**src/rtl/vend_pkg.sv**
```systemverilog
// Shared vending definitions: coin values and the change payout state encoding.
package vend_pkg;

    localparam logic [3:0] COIN_1  = 4'd1;
    localparam logic [3:0] COIN_5  = 4'd5;
    localparam logic [3:0] COIN_10 = 4'd10;

    typedef enum logic [2:0] {
        ST_IDLE   = 3'd0,
        ST_SELECT = 3'd1,
        ST_EJECT  = 3'd2,
        ST_DONE   = 3'd3,
        ST_FAULT  = 3'd4
    } payout_state_t;

endpackage

```
**src/rtl/coin_selector.sv**
```systemverilog
// Greedy coin choice: the largest stocked denomination not exceeding the remaining change.
module coin_selector
    import vend_pkg::*;
#(
    parameter int INV_W = 4
) (
    input  logic [4:0]       remaining,
    input  logic [INV_W-1:0] inv_1,
    input  logic [INV_W-1:0] inv_5,
    input  logic [INV_W-1:0] inv_10,
    output logic [3:0]       coin,
    output logic             none_avail
);

    always_comb begin
        coin       = 4'd0;
        none_avail = 1'b0;
        if (remaining >= 5'(COIN_10) && inv_10 != '0)
            coin = COIN_10;
        else if (remaining >= 5'(COIN_5) && inv_5 != '0)
            coin = COIN_5;
        else if (remaining >= 5'(COIN_1) && inv_1 != '0)
            coin = COIN_1;
        else
            none_avail = 1'b1;
    end

endmodule

```
**src/rtl/change_payout_ctrl.sv**
```systemverilog
// Change payout sequencer: ejects coins one at a time over a valid/ack handshake,
// tracking per-denomination inventory and flagging shortfall and hopper jams.
module change_payout_ctrl
    import vend_pkg::*;
#(
    parameter int INV_W       = 4,
    parameter int INIT_COUNT  = 8,
    parameter int ACK_TIMEOUT = 15
) (
    input  logic             clk,
    input  logic             rst,
    input  logic             start,
    input  logic [4:0]       amount,
    output logic             eject_valid,
    output logic [3:0]       eject_coin,
    input  logic             eject_ack,
    input  logic             refill,
    input  logic [1:0]       refill_sel,
    input  logic [INV_W-1:0] refill_cnt,
    input  logic             fault_clr,
    output logic             busy,
    output logic             done,
    output logic             shortfall,
    output logic [4:0]       owed,
    output logic             jam,
    output logic [INV_W-1:0] inv_1,
    output logic [INV_W-1:0] inv_5,
    output logic [INV_W-1:0] inv_10
);

    localparam int                 TMO_W    = $clog2(ACK_TIMEOUT + 1);
    localparam logic [TMO_W-1:0]   TMO_LAST = TMO_W'(ACK_TIMEOUT - 1);
    localparam logic [INV_W-1:0]   INV_INIT = INV_W'(INIT_COUNT);
    localparam logic [INV_W-1:0]   INV_ONE  = INV_W'(1);

    payout_state_t    state;
    logic [4:0]       remaining;
    logic [TMO_W-1:0] tmo_cnt;
    logic [3:0]       sel_coin;
    logic             none_avail;

    coin_selector #(.INV_W(INV_W)) u_coin_selector (
        .remaining  (remaining),
        .inv_1      (inv_1),
        .inv_5      (inv_5),
        .inv_10     (inv_10),
        .coin       (sel_coin),
        .none_avail (none_avail)
    );

    function automatic logic [INV_W-1:0] sat_add(input logic [INV_W-1:0] a,
                                                 input logic [INV_W-1:0] b);
        logic [INV_W:0] s;
        s = {1'b0, a} + {1'b0, b};
        return s[INV_W] ? '1 : s[INV_W-1:0];
    endfunction

    always_ff @(posedge clk) begin
        if (rst) begin
            state       <= ST_IDLE;
            remaining   <= '0;
            tmo_cnt     <= '0;
            eject_valid <= 1'b0;
            eject_coin  <= 4'd0;
            busy        <= 1'b0;
            done        <= 1'b0;
            shortfall   <= 1'b0;
            owed        <= '0;
            jam         <= 1'b0;
            inv_1       <= INV_INIT;
            inv_5       <= INV_INIT;
            inv_10      <= INV_INIT;
        end else begin
            unique case (state)
                ST_IDLE: begin
                    // Refill lands on this edge so the first SELECT already sees it.
                    if (refill) begin
                        case (refill_sel)
                            2'd0:    inv_1  <= sat_add(inv_1,  refill_cnt);
                            2'd1:    inv_5  <= sat_add(inv_5,  refill_cnt);
                            2'd2:    inv_10 <= sat_add(inv_10, refill_cnt);
                            default: ;
                        endcase
                    end
                    if (start) begin
                        remaining <= amount;
                        shortfall <= 1'b0;
                        owed      <= '0;
                        busy      <= 1'b1;
                        state     <= ST_SELECT;
                    end
                end
                ST_SELECT: begin
                    if (remaining == '0) begin
                        done  <= 1'b1;
                        state <= ST_DONE;
                    end else if (none_avail) begin
                        shortfall <= 1'b1;
                        owed      <= remaining;
                        done      <= 1'b1;
                        state     <= ST_DONE;
                    end else begin
                        eject_coin  <= sel_coin;
                        eject_valid <= 1'b1;
                        state       <= ST_EJECT;
                    end
                end
                ST_EJECT: begin
                    if (eject_ack) begin
                        remaining   <= remaining - 5'(eject_coin);
                        tmo_cnt     <= '0;
                        eject_valid <= 1'b0;
                        eject_coin  <= 4'd0;
                        state       <= ST_SELECT;
                        case (eject_coin)
                            COIN_1:  inv_1  <= inv_1  - INV_ONE;
                            COIN_5:  inv_5  <= inv_5  - INV_ONE;
                            COIN_10: inv_10 <= inv_10 - INV_ONE;
                            default: ;
                        endcase
                    end else if (tmo_cnt == TMO_LAST) begin
                        // Hopper stopped responding: freeze and report what is still owed.
                        owed        <= remaining;
                        tmo_cnt     <= '0;
                        eject_valid <= 1'b0;
                        eject_coin  <= 4'd0;
                        jam         <= 1'b1;
                        state       <= ST_FAULT;
                    end else begin
                        tmo_cnt <= tmo_cnt + 1'b1;
                    end
                end
                ST_DONE: begin
                    done  <= 1'b0;
                    busy  <= 1'b0;
                    state <= ST_IDLE;
                end
                ST_FAULT: begin
                    if (fault_clr) begin
                        jam   <= 1'b0;
                        busy  <= 1'b0;
                        state <= ST_IDLE;
                    end
                end
                default: state <= ST_IDLE;
            endcase
        end
    end

endmodule

```
**config.mk**
```make
export PLATFORM = ihp-sg13g2
export DESIGN_NAME = change_payout_ctrl
export DESIGN_NICKNAME = d
export VERILOG_FILES = /design/src/rtl/vend_pkg.sv /design/src/rtl/coin_selector.sv /design/src/rtl/change_payout_ctrl.sv
export SDC_FILE = /design/constraint.sdc
export NUM_CORES = 1
export LEC_CHECK = 0
export ABC_AREA = 1
export BUFFER_PORTS_ARGS = -buffer_cell sg13g2_buf_2
export CORE_MARGIN = 25
export CORE_UTILIZATION = 46
export CTS_BUF_LIST = sg13g2_buf_8
export DETAILED_ROUTE_END_ITERATION = 10
export PLACE_DENSITY = 0.67
export SLEW_MARGIN = 20
export SYNTH_ARGS = -nofsm -noshare
export SYNTH_HDL_FRONTEND = slang
export SYNTH_HIERARCHICAL = 1
export SYNTH_SLANG_ARGS = --single-unit
```
**constraint.sdc**
```tcl
create_clock -name clk -period 1.71 [get_ports clk]
set_input_delay 0.0855 -clock clk [delete_from_list [all_inputs] [get_ports clk]]
set_output_delay 0.0855 -clock clk [all_outputs]
set_load 0.02 [all_outputs]
```
==> impl_metrics.ini, run 1 <==
[status]
status = finished clean

[setup_path]
cp-endpoint = remaining[4]$_SDFFE_PP0P_
cp.arrival_ns = 1.47
ff2ff_path_depth = 9
path_buf_inv = 2
r2r_setup_slack_ns = 0.29
cp.depth = 9
crit_family = simple AND/OR/NAND/NOR gates
r2r-start = state[2]$_SDFFE_PP0P_
required_ns = 1.76
crit_slowest_cell = dfrbpq_1
cp_max_fo = 6
critPathLaunch = state[2]$_SDFFE_PP0P_
regToRegEndpoint = remaining[4]$_SDFFE_PP0P_
worst_path_most_repeated_cell = nand2_1
worstSetupPathType = reg2reg
critPathMaxStageDelay_ns = 0.21
cp-end-kind = flip-flop
critPathLaunchType = flip-flop
crit_chain = nor2_1, nand2_1, inv_1, nand2_1, nand2_1, inv_1, a21oi_1, nand2_1, a21oi_1

[die]
pin_count = 43
die-area_um2 = 22800
die_h_um = 151
start_util_pct = 47.5
std_cell_rows = 26
die_w_um = 151
coreArea_um2 = 9860
tapCellCount = 0

[clock_tree]
clock_path_buffers = 2
cts.clk_slew.worst_paths_ns = 0.03
cts_resized = 0
numClockSinks = 38
cts_hold_buffers = 0
cts_root_buf = buf_8
numCtsBuffers = 9
tritoncts = built
htreeDepth = 3
postCtsSetupRepairBufs = 0
clock_latency_ns = 0.17

[placement]
gp_congestion = 0.477
hpwlAfterDp_um = 7930
portBuffers = 42
dp_slack_ns = 0.346

[synthesis]
synthTopCellsByArea = dfrbpq_1 (40%), a21oi_1 (9.3%), nand2_1 (8.5%)
synthCells = 361
synth_top_area_share_pct = 39.8
synth.yosys.warnings = 4
syn-cell-area_um2 = 4680
synth_most_common_cell = nand2_1
synth_cell_type_count = 28
yosys.area.top_type = dfrbpq_1
yosysSeqAreaShare_pct = 39.8
ys.flop_type = dfrbpq_1
synth_common_cells = nand2_1 (55), a21oi_1 (48), nor2_1 (43), dfrbpq_1 (38), inv_1 (38)
ys_ff_latch = 38
avgSynthCellArea_um2 = 13.0

[cells_and_area]
antenna_cells = 0
drive_above_1_share_pct = 15.4
nets = 472
area_delta_synth_final_pct = 19.1

[pwr]
vdd_drop_max_mv = 5.05
finalPower_mw = 3.20
p_switching_mw = 0.996
internal-power_mw = 2.20
comb_power_share_pct = 31.2
p_leak_nw = 285
p_clk_share_pct = 20.0
sw_frac_of_total_pct = 31.1
p_seq_share_pct = 48.8
p_per_area_nw_per_um2 = 574

[grt]
grt_start_max_net_pins = 9
grt_pass1_wl_um = 15900
metal2_usage_pct = 16.5
grt_overflow = 0
antenna_found_initial = 0
grt_pass1_vias = 2576
grt_busiest_layer = Metal2
grtUsagemetal4_pct = 0
gr-usage-all-layers_pct = 6.29
metal3_usage_pct = 9.49

[sta]
fin_setup_tns_ns = 0
setup_slack_ns = 0.289
slew_viol_final = 0
fin_skew_ns = 0.00478
post-route-period-util_pct = 83.1
hold_viol_final = 0
final.min_clock_period_ns = 1.42
rsz0062_at_grt = false
drv_fanout = 0
setup_violations = 0
tightest_slew_ns = 0.228
relSlewSlack_pct = 90.9
whs_ns = 0.0707
fmax_mhz = 704

[drt]
drt_wl_total_um = 9940
viasPerCell = 5.60
drt-metal2-wl_um = 5290
metal3WireLength_um = 4400
ant_nets = 0
drcViolationCount = 0
wl_metal4_um = 248
avgRoutedWirePerCell_um = 21.9
first_pass_iters = 4
vias = 2546
drt_iter0_drc = 270

[min_path]
holdPathStages = 2
hold_path_class = in2reg

[run]
drv_cap = 0
## layer usage
layer,up-vias,share of wire [%]
Metal2,1125,53
Metal5,-,0
Metal3,42,44
Metal1,1379,-
Metal4,0,2.5
## layout make-up
type,count,area (um^2)
clock buffer,9,212
clock inverter,2,10.9
fill,601,4290
inverter,41,229
multi-input combinational,271,2500
sequential,38,1860
tie,38,276
timing repair buffer,56,483
## cells in the final DEF (no fill, tap or decap), types with 8 or more instances in the layout
cell type / instances
a21oi_1: 48
a22oi_1: 11
buf_1: 14
buf_2: 42
buf_8: 9
dfrbpq_1: 38
inv_1: 40
nand2_1: 55
nand2_2: 8
nand3_1: 20
nor2_1: 43
nor3_1: 12
o21ai_1: 22
tiehi: 38
xnor2_1: 9
xor2_1: 11
## worst min-delay path by stage
| stage | slack, ns | from | end |
|---|---|---|---|
| 6_report | 0.07 | fault_clr | jam$_SDFFE_PP0P_ |
| 5_1_grt | 0.07 | fault_clr | jam$_SDFFE_PP0P_ |
| 4_1_cts | 0.07 | fault_clr | jam$_SDFFE_PP0P_ |
| 3_5_place_dp | 0.25 | fault_clr | jam$_SDFFE_PP0P_ |
| 3_3_place_gp | 0.25 | fault_clr | jam$_SDFFE_PP0P_ |
| 2_1_floorplan | 0.17 | fault_clr | jam$_SDFFE_PP0P_ |
## power groups by stage
stage / Combinational [mW] / Clock (mW) / Sequential [mW]
5_1_grt: 1.13 / 0.690 / 1.59
3_3_place_gp: 0.992 / 0 / 1.57
3_5_place_dp: 0.999 / 0 / 1.57
6_report: 0.999 / 0.639 / 1.56
2_1_floorplan: 0.655 / 0 / 1.61
4_1_cts: 1.00 / 0.653 / 1.56
## kinds of logic after synthesis
group,count (synthesis),share of synthesized area [%]
flops,38,39.8
simple gates,166,29.9
xor+xnor,20,6.20
other cells,1,0.155
buf+inv,51,6.59
compound gates,85,17.4
## registers in the layout, indices dropped and copies added, names as in the netlist
signal / cells
busy: 1
done: 1
eject_coin: 4
eject_valid: 1
inv_1: 4
inv_10: 4
inv_5: 4
jam: 1
owed: 5
remaining: 5
shortfall: 1
state: 3
tmo_cnt: 4
## through the flow
stage	instances	utilization [%]	area, um^2
2_1_floorplan	398	-	4950
3_3_place_gp	444	54.3	5350
3_5_place_dp	444	54.3	5350
4_1_cts	455	56.5	5570
5_1_grt	455	56.5	5570
6_report	455	56.5	5570
No activity file was read; power rests on OpenSTA's default activity.
==> run 2, diff against run 1 <==
ABC_AREA = 0   (was 1)
clock period = 1.4 ns   (was 1.71 ns; I/O delays follow)
==> impl_metrics.ini, run 2 <==
[synthesis]
synth_common_cells = a21oi_1 (39), dfrbpq_1 (38), nor2_1 (36), o21ai_1 (34), nand2_1 (33)
synth_cell_type_count = 32
yosys.area.top_type = dfrbpq_1
ys_ff_latch = 38
synth.yosys.warnings = 4
synthCells = 366
synth_most_common_cell = a21oi_1
ys.flop_type = dfrbpq_1
syn-cell-area_um2 = 4960
avgSynthCellArea_um2 = 13.5
synth_top_area_share_pct = 37.6
synthTopCellsByArea = dfrbpq_1 (38%), a21oi_1 (7.1%), o21ai_1 (6.2%)
yosysSeqAreaShare_pct = 37.6

[grt]
gr-usage-all-layers_pct = 6.33
grt_start_max_net_pins = 9
grt_pass1_vias = 2865
grt_overflow = 0
antenna_found_initial = 0
grt_pass1_wl_um = 17400

[clock_tree]
cts_hold_buffers = 0
cts_root_buf = buf_8
cts.clk_slew.worst_paths_ns = 0.03
htreeDepth = 3
clock_latency_ns = 0.17
numClockSinks = 38
numCtsBuffers = 9
tritoncts = built
clock_path_buffers = 2

[drt]
first_pass_iters = 4
ant_nets = 0
viasPerCell = 5.91
wl_metal4_um = 365
drt-metal2-wl_um = 5440
avgRoutedWirePerCell_um = 22.3
drt_iter0_drc = 181
drcViolationCount = 0
drt_wl_total_um = 10800
metal3WireLength_um = 5010
vias = 2874

[setup_path]
cp_max_fo = 4
cp-end-kind = flip-flop
worst_path_most_repeated_cell = a21o_1
worstSetupPathType = reg2reg
crit_family = compound AO/OA/AOI/OAI gates
required_ns = 1.45
cp.arrival_ns = 1.37
critPathMaxStageDelay_ns = 0.20
crit_chain = nor4_2, a21o_1, and3_1, a21o_1, nor2b_1, o21ai_1, a22oi_1, nor2_1
critPathLaunchType = flip-flop
path_buf_inv = 0
crit_slowest_cell = o21ai_1
r2r_setup_slack_ns = 0.08

[cells_and_area]
fin_area_um2 = 6040
drive_above_1_share_pct = 14.0
area_delta_synth_final_pct = 21.8
nets = 503
antenna_cells = 0
layout.cells.most_common = buf_2
final_cell_mix = buf_2 (46), buf_1 (43), a21oi_1 (39)
reg_top3 = owed (5), remaining (5)

[sta]
drv_fanout = 0
hold_viol_final = 0
fin_skew_ns = 0.00602
tightest_slew_ns = 0.368
fmax_mhz = 756
final.min_clock_period_ns = 1.32
setup_violations = 0
post-route-period-util_pct = 94.5
slew_viol_final = 0
relSlewSlack_pct = 85.3
fin_setup_tns_ns = 0

[pwr]
p_leak_nw = 300
p_per_area_nw_per_um2 = 511
vdd_drop_max_mv = 5.30
finalPower_mw = 3.08

[status]
status = finished clean

[die]
std_cell_rows = 27
die-area_um2 = 23700
pin_count = 43
die_h_um = 154
start_util_pct = 47.0
tapCellCount = 0
die_w_um = 154
coreArea_um2 = 10500

[placement]
gp_congestion = 0.486
hpwlAfterDp_um = 8520
place_area_um2 = 5760
portBuffers = 42

[run]
drv_cap = 0

[min_path]
hold_path_class = in2reg
==> run 2: cell types whose count changed after synthesis, moves of 8 or more <==
cell / previous run / this run
nand2_1: 55 / 33
inv_1: 38 / 28
xor2_1: 11 / 2
nand2_2: 8 / 0
or2_1: 1 / 9
o21ai_1: 22 / 34
a21oi_1: 48 / 39
nand3_1: 20 / 8
a21o_1: 0 / 9
a221oi_1: 4 / 15
==> run 2: layer usage <==
metal   track usage, %  up-vias  part of all wire, %
Metal1               -     1533                    -
Metal2            15.3     1273                   50
Metal3            10.5       68                   46
Metal4          0.0961        0                  3.4
Metal5               0        -                    0
==> run 2: kinds of logic after synthesis <==
| family | after synthesis | synth area share (%) |
|---|---|---|
| other cells | 1 | 0.146 |
| xor+xnor | 5 | 1.46 |
| simple gates | 164 | 30.8 |
| flops | 38 | 37.6 |
| compound gates | 112 | 23.4 |
| mux | 1 | 0.366 |
| buf+inv | 45 | 6.34 |
==> run 2: power breakdown <==
group          switching (mW)  internal [mW]  total (mW)
Sequential             0.0587           1.57        1.63
Combinational           0.407          0.262       0.669
Clock                   0.313          0.476       0.789
Total                   0.778           2.31        3.08
==> run 2: layout make-up <==
cell class,count,area (um^2)
fill,628,4500
clock inverter,2,10.9
tie,38,276
multi-input combinational,282,2790
inverter,28,154
sequential,38,1870
clock buffer,9,212
timing repair buffer,89,729
==> run 2: final timing paths <==
| path | depth (start not counted) | from | to |
|---|---|---|---|
| setup / recovery | 8 | inv_10[3]$_SDFFE_PP1P_ | eject_coin[0]$_SDFFE_PP0P_ |
| hold / removal | 2 | fault_clr | busy$_SDFFE_PP0P_ |
| setup reg to reg | 8 | inv_10[3]$_SDFFE_PP1P_ | eject_coin[0]$_SDFFE_PP0P_ |
| hold reg to reg | 2 | owed[1]$_SDFFE_PP0P_ | owed[1]$_SDFFE_PP0P_ |
==> run 2: per-stage QoR <==
step,hold slack (ns),utilization [%],std cells,worst slack [ns]
2_1_floorplan,0.157,-,403,0.139
3_3_place_gp,0.247,54.7,472,0.0976
3_5_place_dp,0.255,54.7,472,0.0826
4_1_cts,0.0704,56.8,483,0.0717
5_1_grt,0.0694,57.3,486,-0.0133
6_report,0.0743,57.3,486,0.0767
==> run 2: repair_timing <==
action	in CTS	in global routing
setup endpoints to repair	0	19
gates resized for setup	0	9
setup buffers	0	3
==> run 3, diff against run 2 <==
CORE_ASPECT_RATIO = 1.2   (was unset)
==> impl_metrics.ini, run 3 (synthesis gave the netlist of run 2 again) <==
[status]
status = finished clean

[cells_and_area]
reg_top3 = owed (5), remaining (5)
final_cell_mix = buf_2 (50), buf_1 (39), a21oi_1 (38), tiehi (38), nor2_1 (36)
instances_no_fill = 487
fin_util_pct = 59.1
area_delta_synth_final_pct = 22.9
nets = 504
layout.cells.most_common = buf_2
antenna_cells = 0
drive_above_1_share_pct = 16.0

[sta]
slew_viol_final = 0
drv_fanout = 0
rsz0062_at_grt = true
final.min_clock_period_ns = 1.30
setup_violations = 0
fmax_mhz = 771
hold_viol_final = 0
fin_setup_tns_ns = 0
fin_skew_ns = 0.00262
post-route-period-util_pct = 92.7
relSlewSlack_pct = 88.3
tightest_slew_ns = 0.294

[clock_tree]
htreeDepth = 3
numClockSinks = 38
clock_latency_ns = 0.17
tritoncts = built
numCtsBuffers = 9
clock_path_buffers = 2
cts.clk_slew.worst_paths_ns = 0.03
cts_root_buf = buf_8
cts_hold_buffers = 0

[grt]
grt_pass1_wl_um = 18100
grt_start_max_net_pins = 9
grt_pass1_vias = 2946
gr-usage-all-layers_pct = 6.63
grt_overflow = 0
antenna_found_initial = 0

[pwr]
vdd_drop_max_mv = 8.55
p_per_area_nw_per_um2 = 508
p_leak_nw = 283

[die]
die_h_um = 164
tapCellCount = 0
coreArea_um2 = 10300
pin_count = 43
std_cell_rows = 29
start_util_pct = 48.0
die-area_um2 = 23700
die_w_um = 145

[setup_path]
regToRegEndpoint = eject_coin[0]$_SDFFE_PP0P_
cp-end-kind = flip-flop
cp.arrival_ns = 1.34
crit_family = compound AO/OA/AOI/OAI gates
r2r_setup_slack_ns = 0.10
critPathMaxStageDelay_ns = 0.24
worstSetupPathType = reg2reg
ff2ff_path_depth = 8
critPathLaunchType = flip-flop
cp_max_fo = 7
required_ns = 1.44
crit_slowest_cell = dfrbpq_1
crit_chain = o21ai_1, a21o_1, and3_1, a21o_1, nor2b_1, o21ai_1, a22oi_1, nor2_1
r2r-start = remaining[2]$_SDFFE_PP0P_
path_buf_inv = 0

[drt]
wl_metal4_um = 598
ant_nets = 0
drt-metal2-wl_um = 6120
drt_iter0_drc = 259
drcViolationCount = 0
maxUsedRoutingLayer = Metal4
first_pass_iters = 4
viasPerCell = 6.11
avgRoutedWirePerCell_um = 23.3
drt_wl_total_um = 11400
vias = 2975
metal3WireLength_um = 4650

[placement]
gp_congestion = 0.489
dp.cells = 469
portBuffers = 42
hpwlAfterDp_um = 9030

[run]
drv_cap = 0

[min_path]
hold_path_class = in2reg
min_to = busy$_SDFFE_PP0P_
holdPathStages = 2
hp-start = fault_clr
==> run 3: timing repair <==
action / 4_1_cts / 5_1_grt
setup endpoints to repair: 0 / 19
setup buffers: 0 / 7
resized for setup: 0 / 14
==> run 3: cell type report <==
class	count	area [um^2]
tie	38	276
multi-input combinational	282	2810
clock inverter	2	10.9
clock buffer	9	212
fill	609	4220
inverter	28	154
timing repair buffer	90	760
sequential	38	1870
==> run 3: how the worst max path moves through the flow <==
stage / start / endpoint / slack [ns] / cells past startpoint
floorplan: inv_5[0]$_SDFFE_PP0P_ / eject_coin[2]$_SDFFE_PP0P_ / 0.14 / 8
detailed placement: state[1]$_SDFFE_PP0P_ / inv_5[2]$_SDFFE_PP0P_ / 0.02 / 7
CTS: state[1]$_SDFFE_PP0P_ / inv_5[2]$_SDFFE_PP0P_ / 0.01 / 7
global route: state[1]$_SDFFE_PP0P_ / inv_5[2]$_SDFFE_PP0P_ / -0.02 / 7
global placement: remaining[1]$_SDFFE_PP0P_ / owed[1]$_SDFFE_PP0P_ / 0.07 / 8
finish: remaining[2]$_SDFFE_PP0P_ / eject_coin[0]$_SDFFE_PP0P_ / 0.10 / 8
==> run 3: per-stage QoR <==
stage	power (mW)	hold WS (ns)	cell area (um^2)	setup WS [ns]
6_report	3.09	0.0719	6090	0.102
5_1_grt	3.25	0.0383	6090	-0.0171
4_1_cts	3.08	0.0555	5970	0.0147
3_5_place_dp	2.29	0.243	5750	0.0224
3_3_place_gp	2.28	0.241	5750	0.0687
2_1_floorplan	2.08	0.157	5220	0.139
==> run 3: report_power, final <==
group,total [mW],internal [mW],switching (mW)
logic,0.692,0.274,0.418
registers,1.63,1.57,0.0592
clock network,0.775,0.476,0.299
==> run 3: metal layers <==
layer	vias up	GRT usage (%)
Metal1	1533	-
Metal2	1348	17.9
Metal3	94	9.74
Metal4	0	0
Metal5	-	0
